## config.mk

```make
export PLATFORM = asap7
export DESIGN_NAME = wbm_cmd_master
export DESIGN_NICKNAME = d
export VERILOG_FILES = /design/src/rtl/wbm_pkg.sv /design/src/rtl/wbm_timer.sv /design/src/rtl/wbm_cmd_master.sv
export SDC_FILE = /design/constraint.sdc
export NUM_CORES = 1
export LEC_CHECK = 0
export ABC_AREA = 1
export BUFFER_PORTS_ARGS = -buffer_cell BUFx4_ASAP7_75t_R
export CAP_MARGIN = 20
export CORE_MARGIN = 1.2
export CORE_UTILIZATION = 24
export CORNER = BC
export CTS_CLUSTER_DIAMETER = 10
export DETAILED_ROUTE_END_ITERATION = 8
export GPL_ROUTABILITY_DRIVEN = 1
export GPL_TIMING_DRIVEN = 1
export HOLD_SLACK_MARGIN = 3.0
export PLACE_DENSITY = 0.53
export SYNTH_ARGS = -nofsm -noshare
export SYNTH_HDL_FRONTEND = slang
export SYNTH_SLANG_ARGS = --single-unit
```

## constraint.sdc

```tcl
# times in ps, capacitances in fF
create_clock -name sys_clock_i -period 200 [get_ports sys_clock_i]
set_input_delay 0 -clock sys_clock_i [delete_from_list [all_inputs] [get_ports sys_clock_i]]
set_output_delay 0 -clock sys_clock_i [all_outputs]
set_load 2 [all_outputs]
```

## src/rtl/wbm_pkg.sv

```systemverilog
// Shared definitions for the Wishbone command master: bus widths, FSM encoding
// and the beat address helpers used by the master.
package wbm_pkg;

    localparam int WB_ADDR_W  = 64;
    localparam int WB_DATA_W  = 64;
    localparam int WB_SEL_W   = 8;
    localparam int WB_TIMER_W = 16;

    localparam logic [WB_ADDR_W-1:0] WB_BEAT_BYTES = 64'd8;

    typedef enum logic [1:0] {
        ST_IDLE = 2'b00,
        ST_BUS  = 2'b01,
        ST_GAP  = 2'b10
    } wbm_state_e;

    // Beats are always whole 64-bit words, so the byte offset is dropped.
    function automatic logic [WB_ADDR_W-1:0] wb_align(input logic [WB_ADDR_W-1:0] addr);
        return {addr[WB_ADDR_W-1:3], 3'b000};
    endfunction

    function automatic logic [WB_ADDR_W-1:0] wb_next_addr(input logic [WB_ADDR_W-1:0] addr);
        return addr + WB_BEAT_BYTES;
    endfunction

endpackage

```

## src/rtl/wbm_timer.sv

```systemverilog
// Ack timeout counter: counts enabled cycles since the last clear and flags the
// cycle on which the LIMIT-th enabled cycle is being counted.
module wbm_timer
    import wbm_pkg::*;
#(
    parameter int WIDTH = WB_TIMER_W,
    parameter int LIMIT = 1024
) (
    input  logic clk,
    input  logic rst,
    input  logic clear,
    input  logic enable,
    output logic expired
);

    localparam logic [WIDTH-1:0] LAST_COUNT = WIDTH'(LIMIT - 1);

    logic [WIDTH-1:0] count;

    always_ff @(posedge clk) begin
        if (rst || clear) begin
            count <= '0;
        end else if (enable) begin
            count <= count + WIDTH'(1);
        end
    end

    assign expired = (count == LAST_COUNT);

endmodule

```

## src/rtl/wbm_cmd_master.sv

```systemverilog
// Command-to-Wishbone burst master: turns one accepted command into 1..2^LEN_BITS
// single-beat Wishbone cycles, one response pulse per beat, with an ack timeout.
module wbm_cmd_master
    import wbm_pkg::*;
#(
    parameter int TIMEOUT_CYCLES = 1024,
    parameter int LEN_BITS       = 4
) (
    input  logic                 sys_clock_i,
    input  logic                 sys_reset_i,

    input  logic                 cmd_valid_i,
    output logic                 cmd_ready_o,
    input  logic                 cmd_we_i,
    input  logic [WB_ADDR_W-1:0] cmd_addr_i,
    input  logic [WB_DATA_W-1:0] cmd_data_i,
    input  logic [WB_SEL_W-1:0]  cmd_sel_i,
    input  logic [LEN_BITS-1:0]  cmd_len_i,

    output logic                 rsp_valid_o,
    output logic [WB_DATA_W-1:0] rsp_data_o,
    output logic                 rsp_last_o,
    output logic                 rsp_err_o,

    output logic                 wbm_cycle_o,
    output logic                 wbm_strobe_o,
    output logic                 wbm_we_o,
    output logic [WB_ADDR_W-1:0] wbm_addr_o,
    output logic [WB_DATA_W-1:0] wbm_data_o,
    output logic [WB_SEL_W-1:0]  wbm_sel_o,
    input  logic [WB_DATA_W-1:0] wbm_data_i,
    input  logic                 wbm_ack_i
);

    wbm_state_e           state_q, state_d;
    logic [LEN_BITS-1:0]  len_q, len_d;
    logic [LEN_BITS-1:0]  beat_q, beat_d;
    logic                 cyc_q, cyc_d;
    logic                 stb_q, stb_d;
    logic                 we_q, we_d;
    logic [WB_ADDR_W-1:0] addr_q, addr_d;
    logic [WB_DATA_W-1:0] wdata_q, wdata_d;
    logic [WB_SEL_W-1:0]  sel_q, sel_d;
    logic                 rsp_valid_q, rsp_valid_d;
    logic [WB_DATA_W-1:0] rsp_data_q, rsp_data_d;
    logic                 rsp_last_q, rsp_last_d;
    logic                 rsp_err_q, rsp_err_d;

    logic in_bus;
    logic timer_clear;
    logic timer_enable;
    logic timeout_hit;
    logic last_beat;

    assign in_bus       = (state_q == ST_BUS);
    assign timer_clear  = !in_bus;
    assign timer_enable = in_bus && !wbm_ack_i;
    assign last_beat    = (beat_q == len_q);

    wbm_timer #(
        .WIDTH (WB_TIMER_W),
        .LIMIT (TIMEOUT_CYCLES)
    ) u_timer (
        .clk     (sys_clock_i),
        .rst     (sys_reset_i),
        .clear   (timer_clear),
        .enable  (timer_enable),
        .expired (timeout_hit)
    );

    // The write data register doubles as the fill latch; it is forced to zero for
    // reads and whenever the master is idle.
    always_comb begin
        state_d     = state_q;
        len_d       = len_q;
        beat_d      = beat_q;
        cyc_d       = cyc_q;
        stb_d       = stb_q;
        we_d        = we_q;
        addr_d      = addr_q;
        wdata_d     = wdata_q;
        sel_d       = sel_q;
        rsp_valid_d = 1'b0;
        rsp_data_d  = rsp_data_q;
        rsp_last_d  = 1'b0;
        rsp_err_d   = 1'b0;

        case (state_q)
            ST_IDLE: begin
                if (cmd_valid_i) begin
                    state_d = ST_BUS;
                    len_d   = cmd_len_i;
                    beat_d  = '0;
                    cyc_d   = 1'b1;
                    stb_d   = 1'b1;
                    we_d    = cmd_we_i;
                    addr_d  = wb_align(cmd_addr_i);
                    wdata_d = cmd_we_i ? cmd_data_i : '0;
                    sel_d   = cmd_sel_i;
                end
            end

            ST_BUS: begin
                // Ack is checked first so it wins over a timeout on the same edge.
                if (wbm_ack_i) begin
                    rsp_valid_d = 1'b1;
                    rsp_data_d  = we_q ? '0 : wbm_data_i;
                    stb_d       = 1'b0;
                    if (last_beat) begin
                        rsp_last_d = 1'b1;
                        cyc_d      = 1'b0;
                        we_d       = 1'b0;
                        wdata_d    = '0;
                        state_d    = ST_IDLE;
                    end else begin
                        beat_d  = beat_q + LEN_BITS'(1);
                        addr_d  = wb_next_addr(addr_q);
                        state_d = ST_GAP;
                    end
                end else if (timeout_hit) begin
                    rsp_valid_d = 1'b1;
                    rsp_data_d  = '0;
                    rsp_last_d  = 1'b1;
                    rsp_err_d   = 1'b1;
                    cyc_d       = 1'b0;
                    stb_d       = 1'b0;
                    we_d        = 1'b0;
                    wdata_d     = '0;
                    state_d     = ST_IDLE;
                end
            end

            ST_GAP: begin
                stb_d   = 1'b1;
                state_d = ST_BUS;
            end

            default: begin
                state_d = ST_IDLE;
            end
        endcase
    end

    always_ff @(posedge sys_clock_i) begin
        if (sys_reset_i) begin
            state_q     <= ST_IDLE;
            len_q       <= '0;
            beat_q      <= '0;
            cyc_q       <= 1'b0;
            stb_q       <= 1'b0;
            we_q        <= 1'b0;
            addr_q      <= '0;
            wdata_q     <= '0;
            sel_q       <= '0;
            rsp_valid_q <= 1'b0;
            rsp_data_q  <= '0;
            rsp_last_q  <= 1'b0;
            rsp_err_q   <= 1'b0;
        end else begin
            state_q     <= state_d;
            len_q       <= len_d;
            beat_q      <= beat_d;
            cyc_q       <= cyc_d;
            stb_q       <= stb_d;
            we_q        <= we_d;
            addr_q      <= addr_d;
            wdata_q     <= wdata_d;
            sel_q       <= sel_d;
            rsp_valid_q <= rsp_valid_d;
            rsp_data_q  <= rsp_data_d;
            rsp_last_q  <= rsp_last_d;
            rsp_err_q   <= rsp_err_d;
        end
    end

    assign cmd_ready_o  = (state_q == ST_IDLE);

    assign rsp_valid_o  = rsp_valid_q;
    assign rsp_data_o   = rsp_data_q;
    assign rsp_last_o   = rsp_last_q;
    assign rsp_err_o    = rsp_err_q;

    assign wbm_cycle_o  = cyc_q;
    assign wbm_strobe_o = stb_q;
    assign wbm_we_o     = we_q;
    assign wbm_addr_o   = addr_q;
    assign wbm_data_o   = wdata_q;
    assign wbm_sel_o    = sel_q;

endmodule

```

==> impl_metrics.py, run 1 <==
metrics = {
    "detailed_routing": {
        "viasPerCell": 5.973,
        "first_iter_violations": 277,
        "wirelength_um": 7755,
        "drcViolationCount": 0,
        "ant_nets": 0,
        "wl_per_cell_um": 2.119,
        "drtPass1Iterations": 4,
        "via_count": 21860,
    },
    "clocking": {
        "clockBufferDepth": 3,
        "clkTransAtPathRegs_ps": 12,
        "cts-root-buf": "BUFx8",
        "clk_latency_ps": 75,
        "htreeDepth": 1,
        "cts_tree": "done",
        "numCtsBuffers": 24,
        "cts.sinks": 229,
    },
    "sta": {
        "tns_ps": -1121,
        "grt_setup_unrepaired": "yes",
        "finalCriticalPeriod_ps": 216.3,
        "hold_viol": 0,
        "worst_clock_skew_ps": 10.69,
        "worstMarginPinSlew_ps": 96.12,
        "setup_slack_ps": -16.29,
        "fin_hold_ws_ps": 4.866,
        "fin_crit_sh_pct": 108.1,
        "max_slew_margin_pct": 69.96,
        "max_freq_mhz": 4623,
        "slew_viol_final": 0,
        "finalSetupViolations": 153,
    },
    "setup_path": {
        "path_cells": "NOR2x1 -> NAND2x1 -> NOR2x1 -> NAND2x2 -> NOR2x2 -> BUFx3 -> AOI21x1 -> OAI21x1 -> NAND2x1 -> AOI21x1",
        "cpPeakStageDelay_ps": 48,
        "cp_top_family": "simple AND/OR/NAND/NOR gates",
        "cp_data_required_time_ps": 265,
        "critPathMaxFanout": 6,
        "slowest_stage": "DFFHQNx1",
        "worst-path-buf-inv": 1,
        "cp-start-kind": "flip-flop",
        "cp-end-kind": "flip-flop",
        "critPathKind": "flip-flop to flip-flop",
        "cp_data_arrival_time_ps": 281,
    },
    "final_layout": {
        "area_delta_synth_final_pct": 80.18,
        "drive_above_1_share_pct": 57.41,
        "final_common_cell": "BUFx2",
        "stdcell_area_um2": 364.4,
        "insertedDiodeCount": 0,
        "nNetsFinal": 3584,
        "layout_common_cells": "BUFx2, BUFx4, INVx1, DFFHQNx1, NOR2x1",
    },
    "logic_synthesis": {
        "ys_seq_area_share_pct": 33.02,
        "ys_types": 32,
        "synth_fa_ha_area_share_pct": 0,
        "syn_area_per_cell_um2": 0.1132,
        "synth_comb_area_leader": "simple AND/OR/NAND/NOR gates",
        "synthSimpleGateAreaFrac_pct": 30.17,
        "yosys_warnings": 1,
        "synth_compound_area_share_pct": 24.88,
        "syn-cell-area_um2": 202.3,
        "ys_ff_latch": 229,
        "synth_cells": 1787,
        "synth_xor_area_share_pct": 1.038,
    },
    "place": {
        "placedInstanceArea_um2": 268.3,
        "port_buffers": 409,
        "dpl.hpwl_um": 5364,
        "gp_congestion": 0.5820,
        "dpl_worst_slack_ps": -12.28,
    },
    "power": {
        "cellPowerDensity_mw_per_mm2": 18160,
        "power_mw": 6.617,
        "vdd_drop_max_mv": 8.271,
        "p_leak_nw": 249.6,
    },
    "outcome": {
        "outcome": "finished with violations",
        "violations": "setup timing",
    },
    "floorplanning": {
        "die_width_um": 31.43,
        "ios": 416,
        "start_util_pct": 24.42,
        "core_area_um2": 828.4,
        "die-area_um2": 987.8,
        "die_h_um": 31.43,
        "rows": 106,
    },
    "global_routing": {
        "groute.usage.overall_pct": 8.427,
        "grt_pass1_wl_um": 10680,
        "grt_max_degree": 40,
        "first_global_vias": 19700,
        "grt_overflow": 0,
    },
    "hold_path": {
        "hold_path_class": "input pin to flip-flop",
    },
    "job": {
        "cap_violations": 0,
    },
}
-- logic make-up after synthesis --
kind of cell,Yosys count
xor gates and xnor gates,13
DFF,229
and+or+nand+nor,666
other,1
buffers and inverters,402
AOI/OAI and AO/OA,476
-- registers in the layout, indices dropped and copies added, names as in the netlist --
register / count
beat_q: 4
rsp_err_o: 1
rsp_last_o: 1
wbm_cycle_o: 1
wbm_sel_o: 8
wbm_addr_o: 61
state_q: 2
len_q: 4
rsp_data_o: 64
wbm_strobe_o: 1
u_timer.count: 16
wbm_we_o: 1
wbm_data_o: 64
rsp_valid_o: 1
-- path summary, 6_finish.rpt --
path / from / to / slack, ps / cells after the start
max: wbm_addr_o[11]$_SDFFE_PP0P_ / wbm_addr_o[62]$_SDFFE_PP0P_ / -16 / 10
min: cmd_data_i[45] / wbm_data_o[45]$_SDFFE_PP0P_ / 5 / 8
max reg2reg: wbm_addr_o[11]$_SDFFE_PP0P_ / wbm_addr_o[62]$_SDFFE_PP0P_ / -16 / 10
min reg2reg: wbm_strobe_o$_SDFFE_PP0P_ / wbm_strobe_o$_SDFFE_PP0P_ / 37 / 1
-- through the flow --
step	utilization (%)	instances
after floorplan	-	1789
after global placement	32.39	2580
after detailed placement	32.39	2580
after CTS	39.44	3201
after global routing	43.99	3659
final	43.99	3659
-- cell type report --
type	count	area, um^2
Fill cell	3737	464.0
Timing Repair Buffer	1664	145.3
Multi-Input combinational cell	1156	118.6
Sequential cell	229	66.83
Inverter	297	13.21
Clock buffer	31	8.515
Tap cell	266	7.757
Clock inverter	13	4.097
Tie cell	3	0.1312
-- repair_timing --
| action | CTS | global route |
|---|---|---|
| gates resized for setup | 65 | 71 |
| setup buffers | 32 | 30 |
| hold buffers | 535 | 422 |
| gates cloned | 11 | 7 |
| setup endpoints to repair | 157 | 186 |
| endpoints found under the hold margin | 226 | 197 |
| pin swaps | 61 | 76 |
-- worst reg2reg max path: cells and delay by family, from the launching register on --
kind,cells,stage delay [ps]
flip-flops,1,48
buffers and inverters,1,21
AO/OA/AOI/OAI,3,25
AND/OR/NAND/NOR,6,114
-- metal layers --
metal  part of all wire, %  global-route usage, %  routed length, um  vias to the layer above
M1                       -                      -                  -                     8796
M2                      34                  16.98               2624                    11500
M3                      52                  18.26               4014                     1224
M4                     9.2                  2.796                715                      331
M5                     5.1                  2.714                395                        4
M6                   0.013                      0                  1                        2
M7                   0.039                      0                  3                        -
-- cell usage after synthesis, drive strengths merged --
library cell	instances	area share, %
NOR3	8	0.70
XOR2	13	1.0
AO22	6	0.39
INV	297	6.5
AO32	4	0.23
OA21	67	3.4
OR4	38	1.9
AOI21	186	11
AND4	4	0.20
OR2	1	0.043
NOR2	239	11
TIELO	1	0.022
OAI21	50	2.9
NAND3	4	0.32
BUF	105	4.4
AOI211	4	0.35
NAND2	281	12
AND3	55	2.4
AO21	156	6.8
OA211	3	0.17
AND2	35	1.5
DFFHQN	229	33
AND5	1	0.058
-- report_power, final --
| group | leakage [nW] | internal [mW] | switching (mW) |
|---|---|---|---|
| clock network | 10.2 | 1.28 | 0.958 |
| registers | 37.6 | 1.94 | 0.111 |
| logic | 202 | 1.29 | 1.04 |
| total | 250 | 4.50 | 2.11 |
(Power assumes the default switching activity.)
==> run 2, diff against run 1 <==
CORE_UTILIZATION = 36   (was 24)
PLACE_DENSITY = 0.68   (was 0.53)
REMOVE_ABC_BUFFERS = 1   (was default)
==> impl_metrics.py, run 2 (synthesis gave the netlist of run 1 again) <==
metrics = {
    "outcome": {
        "outcome": "finished with violations",
        "violations": "setup timing",
    },
    "detailed_routing": {
        "viasPerCell": 6.741,
        "wl_per_cell_um": 2.513,
        "drtPass1Iterations": 4,
        "via_count": 23440,
        "drcViolationCount": 0,
        "first_iter_violations": 322,
        "ant_nets": 0,
        "wirelength_um": 8737,
    },
    "global_routing": {
        "grt_overflow": 0,
        "first_global_vias": 19690,
        "grt_pass1_wl_um": 10550,
        "grt_max_degree": 55,
        "groute.usage.overall_pct": 12.11,
    },
    "final_layout": {
        "multi_input_area_um2": 119.7,
        "final_common_cell": "BUFx2",
        "layout_common_cells": "BUFx2, BUFx4, INVx1, DFFHQNx1, NOR2x1",
        "drive_above_1_share_pct": 56.62,
        "insertedDiodeCount": 0,
        "fill_cells": 2121,
        "area_delta_synth_final_pct": 75.88,
        "utilization_pct": 64.03,
        "register_area_um2": 66.79,
        "stdcell_area_um2": 355.7,
        "nNetsFinal": 3501,
    },
    "power": {
        "pwr-share-clk_pct": 27.9,
        "power_mw": 6.215,
        "p_leak_nw": 246.6,
        "internal_power_mw": 4.151,
        "vdd_drop_max_mv": 8.854,
        "comb_power_share_pct": 39.1,
        "cellPowerDensity_mw_per_mm2": 17470,
        "p_seq_share_pct": 33.0,
        "p_sw_share_pct": 33.21,
        "p_switching_mw": 2.064,
    },
    "floorplanning": {
        "rows": 87,
        "die_h_um": 26.10,
        "die_width_um": 26.10,
        "core_area_um2": 555.6,
        "die-area_um2": 681.3,
        "start_util_pct": 36.40,
        "ios": 416,
    },
    "clocking": {
        "clockBufferDepth": 3,
        "cts_tree": "done",
        "cts.sinks": 229,
        "clkTransAtPathRegs_ps": 16,
        "clk_latency_ps": 70,
        "htreeDepth": 1,
        "cts-root-buf": "BUFx8",
        "numCtsBuffers": 18,
    },
    "setup_path": {
        "path_cells": "XOR2x1 -> NOR2x1 -> NAND2x1 -> NAND2x2 -> AND4x2 -> BUFx6f -> BUFx12f -> NAND2x2 -> AOI21x1",
        "cpPeakStageDelay_ps": 42,
        "endpoint": "wbm_data_o[58]$_SDFFE_PP0P_",
        "critPathMaxFanout": 6,
        "slowest_stage": "DFFHQNx1",
        "cp_num_cells": 9,
        "cp_data_required_time_ps": 253,
        "cp-end-kind": "flip-flop",
        "worst-path-buf-inv": 2,
        "reg2reg_slack_ps": -21,
        "critPathKind": "flip-flop to flip-flop",
        "cp-start-kind": "flip-flop",
        "path_common_cell": "NAND2x2",
        "cp-startpoint": "beat_q[0]$_SDFFE_PP0P_",
        "cp_top_family": "simple AND/OR/NAND/NOR gates",
        "reg2reg_to": "wbm_data_o[58]$_SDFFE_PP0P_",
        "r2r-start": "beat_q[0]$_SDFFE_PP0P_",
        "cp_data_arrival_time_ps": 274,
        "r2r_cells": 9,
    },
    "job": {
        "cap_violations": 0,
    },
    "sta": {
        "tns_ps": -1911,
        "setup_slack_ps": -20.86,
        "worstMarginPinSlew_ps": 152.7,
        "hold_viol": 0,
        "max_slew_margin_pct": 52.30,
        "finalCriticalPeriod_ps": 220.9,
        "fin_crit_sh_pct": 110.4,
        "max_freq_mhz": 4528,
        "finalSetupViolations": 185,
        "worst_clock_skew_ps": 8.455,
        "grt_setup_unrepaired": "yes",
        "slew_viol_final": 0,
    },
    "hold_path": {
        "hold_path_class": "input pin to flip-flop",
    },
    "place": {
        "gp_congestion": 0.5926,
        "placedInstanceArea_um2": 260.4,
        "dpl.hpwl_um": 4778,
        "port_buffers": 409,
    },
}
run 2: cell types whose count changed in the layout (fill, tap and decap cells not counted), moves of 3 or more:
cell / delta
AND2x2: -3
NOR2x1: -6
NAND2x2: +10
BUFx16f: -7
NOR2x2: +6
DFFHQNx2: -3
BUFx2: -79
CKINVDCx10: -3
DFFHQNx1: +3
BUFx3: -7
BUFx12f: +15
BUFx4f: -5
NAND2x1: -10
run 2: timing repair:
action                     CTS  global route
gates cloned                20            11
hold endpoints to repair   228           182
pin swaps                   59           103
resized for setup          115           142
hold buffers               513           364
setup endpoints to repair  166           197
setup buffers               34            34
run 2: cell type report:
class / count / area share, %
inverters: 297 / 3.705
well taps: 174 / 1.426
clock inverters: 10 / 0.7460
repair buffers: 1588 / 39.99
multi-input cells: 1155 / 33.64
tie cells: 3 / 0.03689
flip-flops and latches: 229 / 18.78
clock buffers: 21 / 1.676
run 2: metrics by stage:
step	worst slack [ps]	std cells	hold slack (ps)
after floorplan	-332.3	1684	-5.266
after global placement	-16.41	2474	22.51
after detailed placement	-20.45	2474	22.61
after CTS	-17.73	3072	-32.86
after global routing	-25.84	3477	3.192
final	-20.86	3477	0.8660
run 2: power by group through the flow:
stage	Sequential, mW	Combinational [mW]	Clock (mW)
5_1_grt	2.06	2.49	1.77
3_3_place_gp	2.10	1.63	0
6_report	2.05	2.43	1.74
4_1_cts	2.05	2.05	1.72
3_5_place_dp	2.10	1.64	0
2_1_floorplan	2.10	0.990	0
run 2: worst register-to-register path, stage by stage (launching register included):
cell and delay (ps):
DFFHQNx1 42, XOR2x1 22, NOR2x1 11, NAND2x1 12
NAND2x2 17, AND4x2 39, BUFx6f 24, BUFx12f 20
NAND2x2 9, AOI21x1 10
run 2: worst min path at each step:
stage              startpoint                          end  slack [ps]  cells after the start
2_1_floorplan     sys_reset_i   rsp_data_o[0]$_SDFFE_PP0P_          -5                      1
3_3_place_gp     cmd_sel_i[7]    wbm_sel_o[7]$_SDFFE_PP0P_          23                      2
3_5_place_dp     cmd_sel_i[6]    wbm_sel_o[6]$_SDFFE_PP0P_          23                      2
4_1_cts        cmd_data_i[14]  wbm_data_o[14]$_SDFFE_PP0P_         -33                      5
5_1_grt           cmd_valid_i     wbm_cycle_o$_SDFFE_PP0P_           3                      5
6_report          cmd_valid_i     wbm_cycle_o$_SDFFE_PP0P_         0.9                      5
run 2: metal layers:
layer / GRT usage [%] / wire, um / up-vias / part of all wire [%]
M1: - / - / 8622 / -
M5: 2.006 / 321 / 8 / 3.7
M2: 25.53 / 2651 / 12270 / 30
M6: 0 / 9 / 0 / 0.10
M7: 0 / 0 / - / 0
M3: 25.18 / 4410 / 2171 / 50
M4: 6.080 / 1344 / 371 / 15
==> run 3, diff against run 2 <==
HOLD_SLACK_MARGIN = 2.0   (was 3.0)
==> impl_metrics.py, run 3 (synthesis gave the netlist of run 1 again) <==
metrics = {
    "sta": {
        "finalSetupViolations": 181,
        "slew_viol_final": 0,
        "max_slew_margin_pct": 55.29,
        "worst_clock_skew_ps": 8.873,
        "tns_ps": -2013,
        "hold_viol": 0,
        "fin_hold_ws_ps": 2.449,
        "fin_crit_sh_pct": 111.3,
        "finalCriticalPeriod_ps": 222.5,
        "setup_slack_ps": -22.55,
        "max_freq_mhz": 4493,
        "grt_setup_unrepaired": "yes",
        "worstMarginPinSlew_ps": 143.1,
    },
    "final_layout": {
        "area_delta_synth_final_pct": 75.23,
        "finalNonFillerCells": 3459,
        "stdcell_area_um2": 354.4,
        "layout_common_cells": "BUFx2, BUFx4, INVx1, DFFHQNx1, NOR2x1",
        "utilization_pct": 63.79,
        "insertedDiodeCount": 0,
        "drive_above_1_share_pct": 56.38,
        "nNetsFinal": 3483,
        "final_common_cell": "BUFx2",
    },
    "floorplanning": {
        "core_area_um2": 555.6,
        "die_width_um": 26.10,
        "start_util_pct": 36.40,
        "ios": 416,
        "rows": 87,
        "die_h_um": 26.10,
        "die-area_um2": 681.3,
    },
    "place": {
        "port_buffers": 409,
        "placedInstanceArea_um2": 260.4,
        "dpl.hpwl_um": 4778,
        "dp_cells": 2474,
        "dpl_worst_slack_ps": -20.45,
        "gp_congestion": 0.5926,
    },
    "detailed_routing": {
        "viasPerCell": 6.743,
        "dr_wl_m4_um": 1387,
        "via_count": 23320,
        "first_iter_violations": 428,
        "wl_m3_um": 4353,
        "drtPass1Iterations": 6,
        "wirelength_um": 8711,
        "wl_m2_um": 2613,
        "ant_nets": 0,
        "wl_per_cell_um": 2.518,
        "drcViolationCount": 0,
    },
    "power": {
        "power_mw": 6.204,
        "p_seq_share_pct": 33.0,
        "comb_power_share_pct": 39.0,
        "cellPowerDensity_mw_per_mm2": 17500,
        "internal_power_mw": 4.146,
        "p_sw_share_pct": 33.17,
        "pwr-share-clk_pct": 28.0,
        "vdd_drop_max_mv": 7.892,
        "p_switching_mw": 2.058,
        "p_leak_nw": 245.8,
    },
    "clocking": {
        "numCtsBuffers": 18,
        "cts_tree": "done",
        "htreeDepth": 1,
        "clockBufferDepth": 3,
        "clkTransAtPathRegs_ps": 13,
        "cts.sinks": 229,
        "cts-root-buf": "BUFx8",
        "clk_latency_ps": 70,
    },
    "outcome": {
        "violations": "setup timing",
        "outcome": "finished with violations",
    },
    "global_routing": {
        "first_global_vias": 19690,
        "grt_pass1_wl_um": 10550,
        "grt_max_degree": 55,
        "groute.usage.overall_pct": 12.10,
        "grt_overflow": 0,
    },
    "setup_path": {
        "cpPeakStageDelay_ps": 42,
        "cp_data_arrival_time_ps": 275,
        "cp-end-kind": "flip-flop",
        "cp_top_family": "simple AND/OR/NAND/NOR gates",
        "critPathMaxFanout": 6,
        "path_cells": "XOR2x1 -> NOR2x1 -> NAND2x1 -> NAND2x2 -> AND4x2 -> BUFx6f -> BUFx12f -> NAND2x2 -> AOI21x1",
        "cp_data_required_time_ps": 253,
        "slowest_stage": "DFFHQNx1",
        "cp-start-kind": "flip-flop",
        "reg2reg_slack_ps": -23,
        "worst-path-buf-inv": 2,
        "path_common_cell": "NAND2x2",
        "critPathKind": "flip-flop to flip-flop",
    },
    "job": {
        "cap_violations": 0,
    },
    "hold_path": {
        "hold_path_class": "input pin to flip-flop",
    },
}
-- run 3: cell count changes in the layout (fill, tap and decap cells not counted), sizes merged --
cell	before	now
BUF	1609	1591
-- run 3: power by group through the flow --
stage	combinational [mW]	clock (mW)	sequential, mW
3_5_place_dp	1.64	0	2.10
4_1_cts	2.05	1.72	2.05
5_1_grt	2.48	1.77	2.05
6_report	2.42	1.73	2.05
3_3_place_gp	1.63	0	2.10
2_1_floorplan	0.990	0	2.10
-- run 3: path summary, 6_finish.rpt --
path,from,end,cells after the start
max,beat_q[0]$_SDFFE_PP0P_,wbm_data_o[58]$_SDFFE_PP0P_,9
min,cmd_addr_i[8],wbm_addr_o[8]$_SDFFE_PP0P_,6
max reg2reg,beat_q[0]$_SDFFE_PP0P_,wbm_data_o[58]$_SDFFE_PP0P_,9
min reg2reg,wbm_strobe_o$_SDFFE_PP0P_,wbm_strobe_o$_SDFFE_PP0P_,1
-- run 3: cell type report --
| class | count | area [um^2] |
|---|---|---|
| Timing Repair Buffer | 1570 | 140.9 |
| Clock inverter | 10 | 2.654 |
| Inverter | 297 | 13.18 |
| Sequential cell | 229 | 66.79 |
| Fill cell | 2132 | 201.2 |
| Clock buffer | 21 | 5.963 |
| Multi-Input combinational cell | 1155 | 119.7 |
| Tie cell | 3 | 0.1312 |
| Tap cell | 174 | 5.074 |
-- run 3: tightest hold or removal path, cell delays in order --
cell,delay (ps)
BUFx2,11
BUFx2,13
BUFx4,17
BUFx2,12
AO22x1,14
OA21x2,16
-- run 3: metal layers --
metal	up-vias	share of wire [%]	track usage [%]
M1	8586	-	-
M2	12130	30	25.53
M3	2215	50	25.15
M4	384	16	6.092
M5	6	4.1	2.006
M6	0	0.034	0
M7	-	0	0
-- run 3: timing repair --
item / 4_1_cts / 5_1_grt
gates resized for setup: 115 / 142
hold endpoints to repair: 228 / 173
hold buffers: 513 / 346
pin swaps: 59 / 103
setup buffers: 34 / 34
setup endpoints to repair: 166 / 197
cloned: 20 / 11
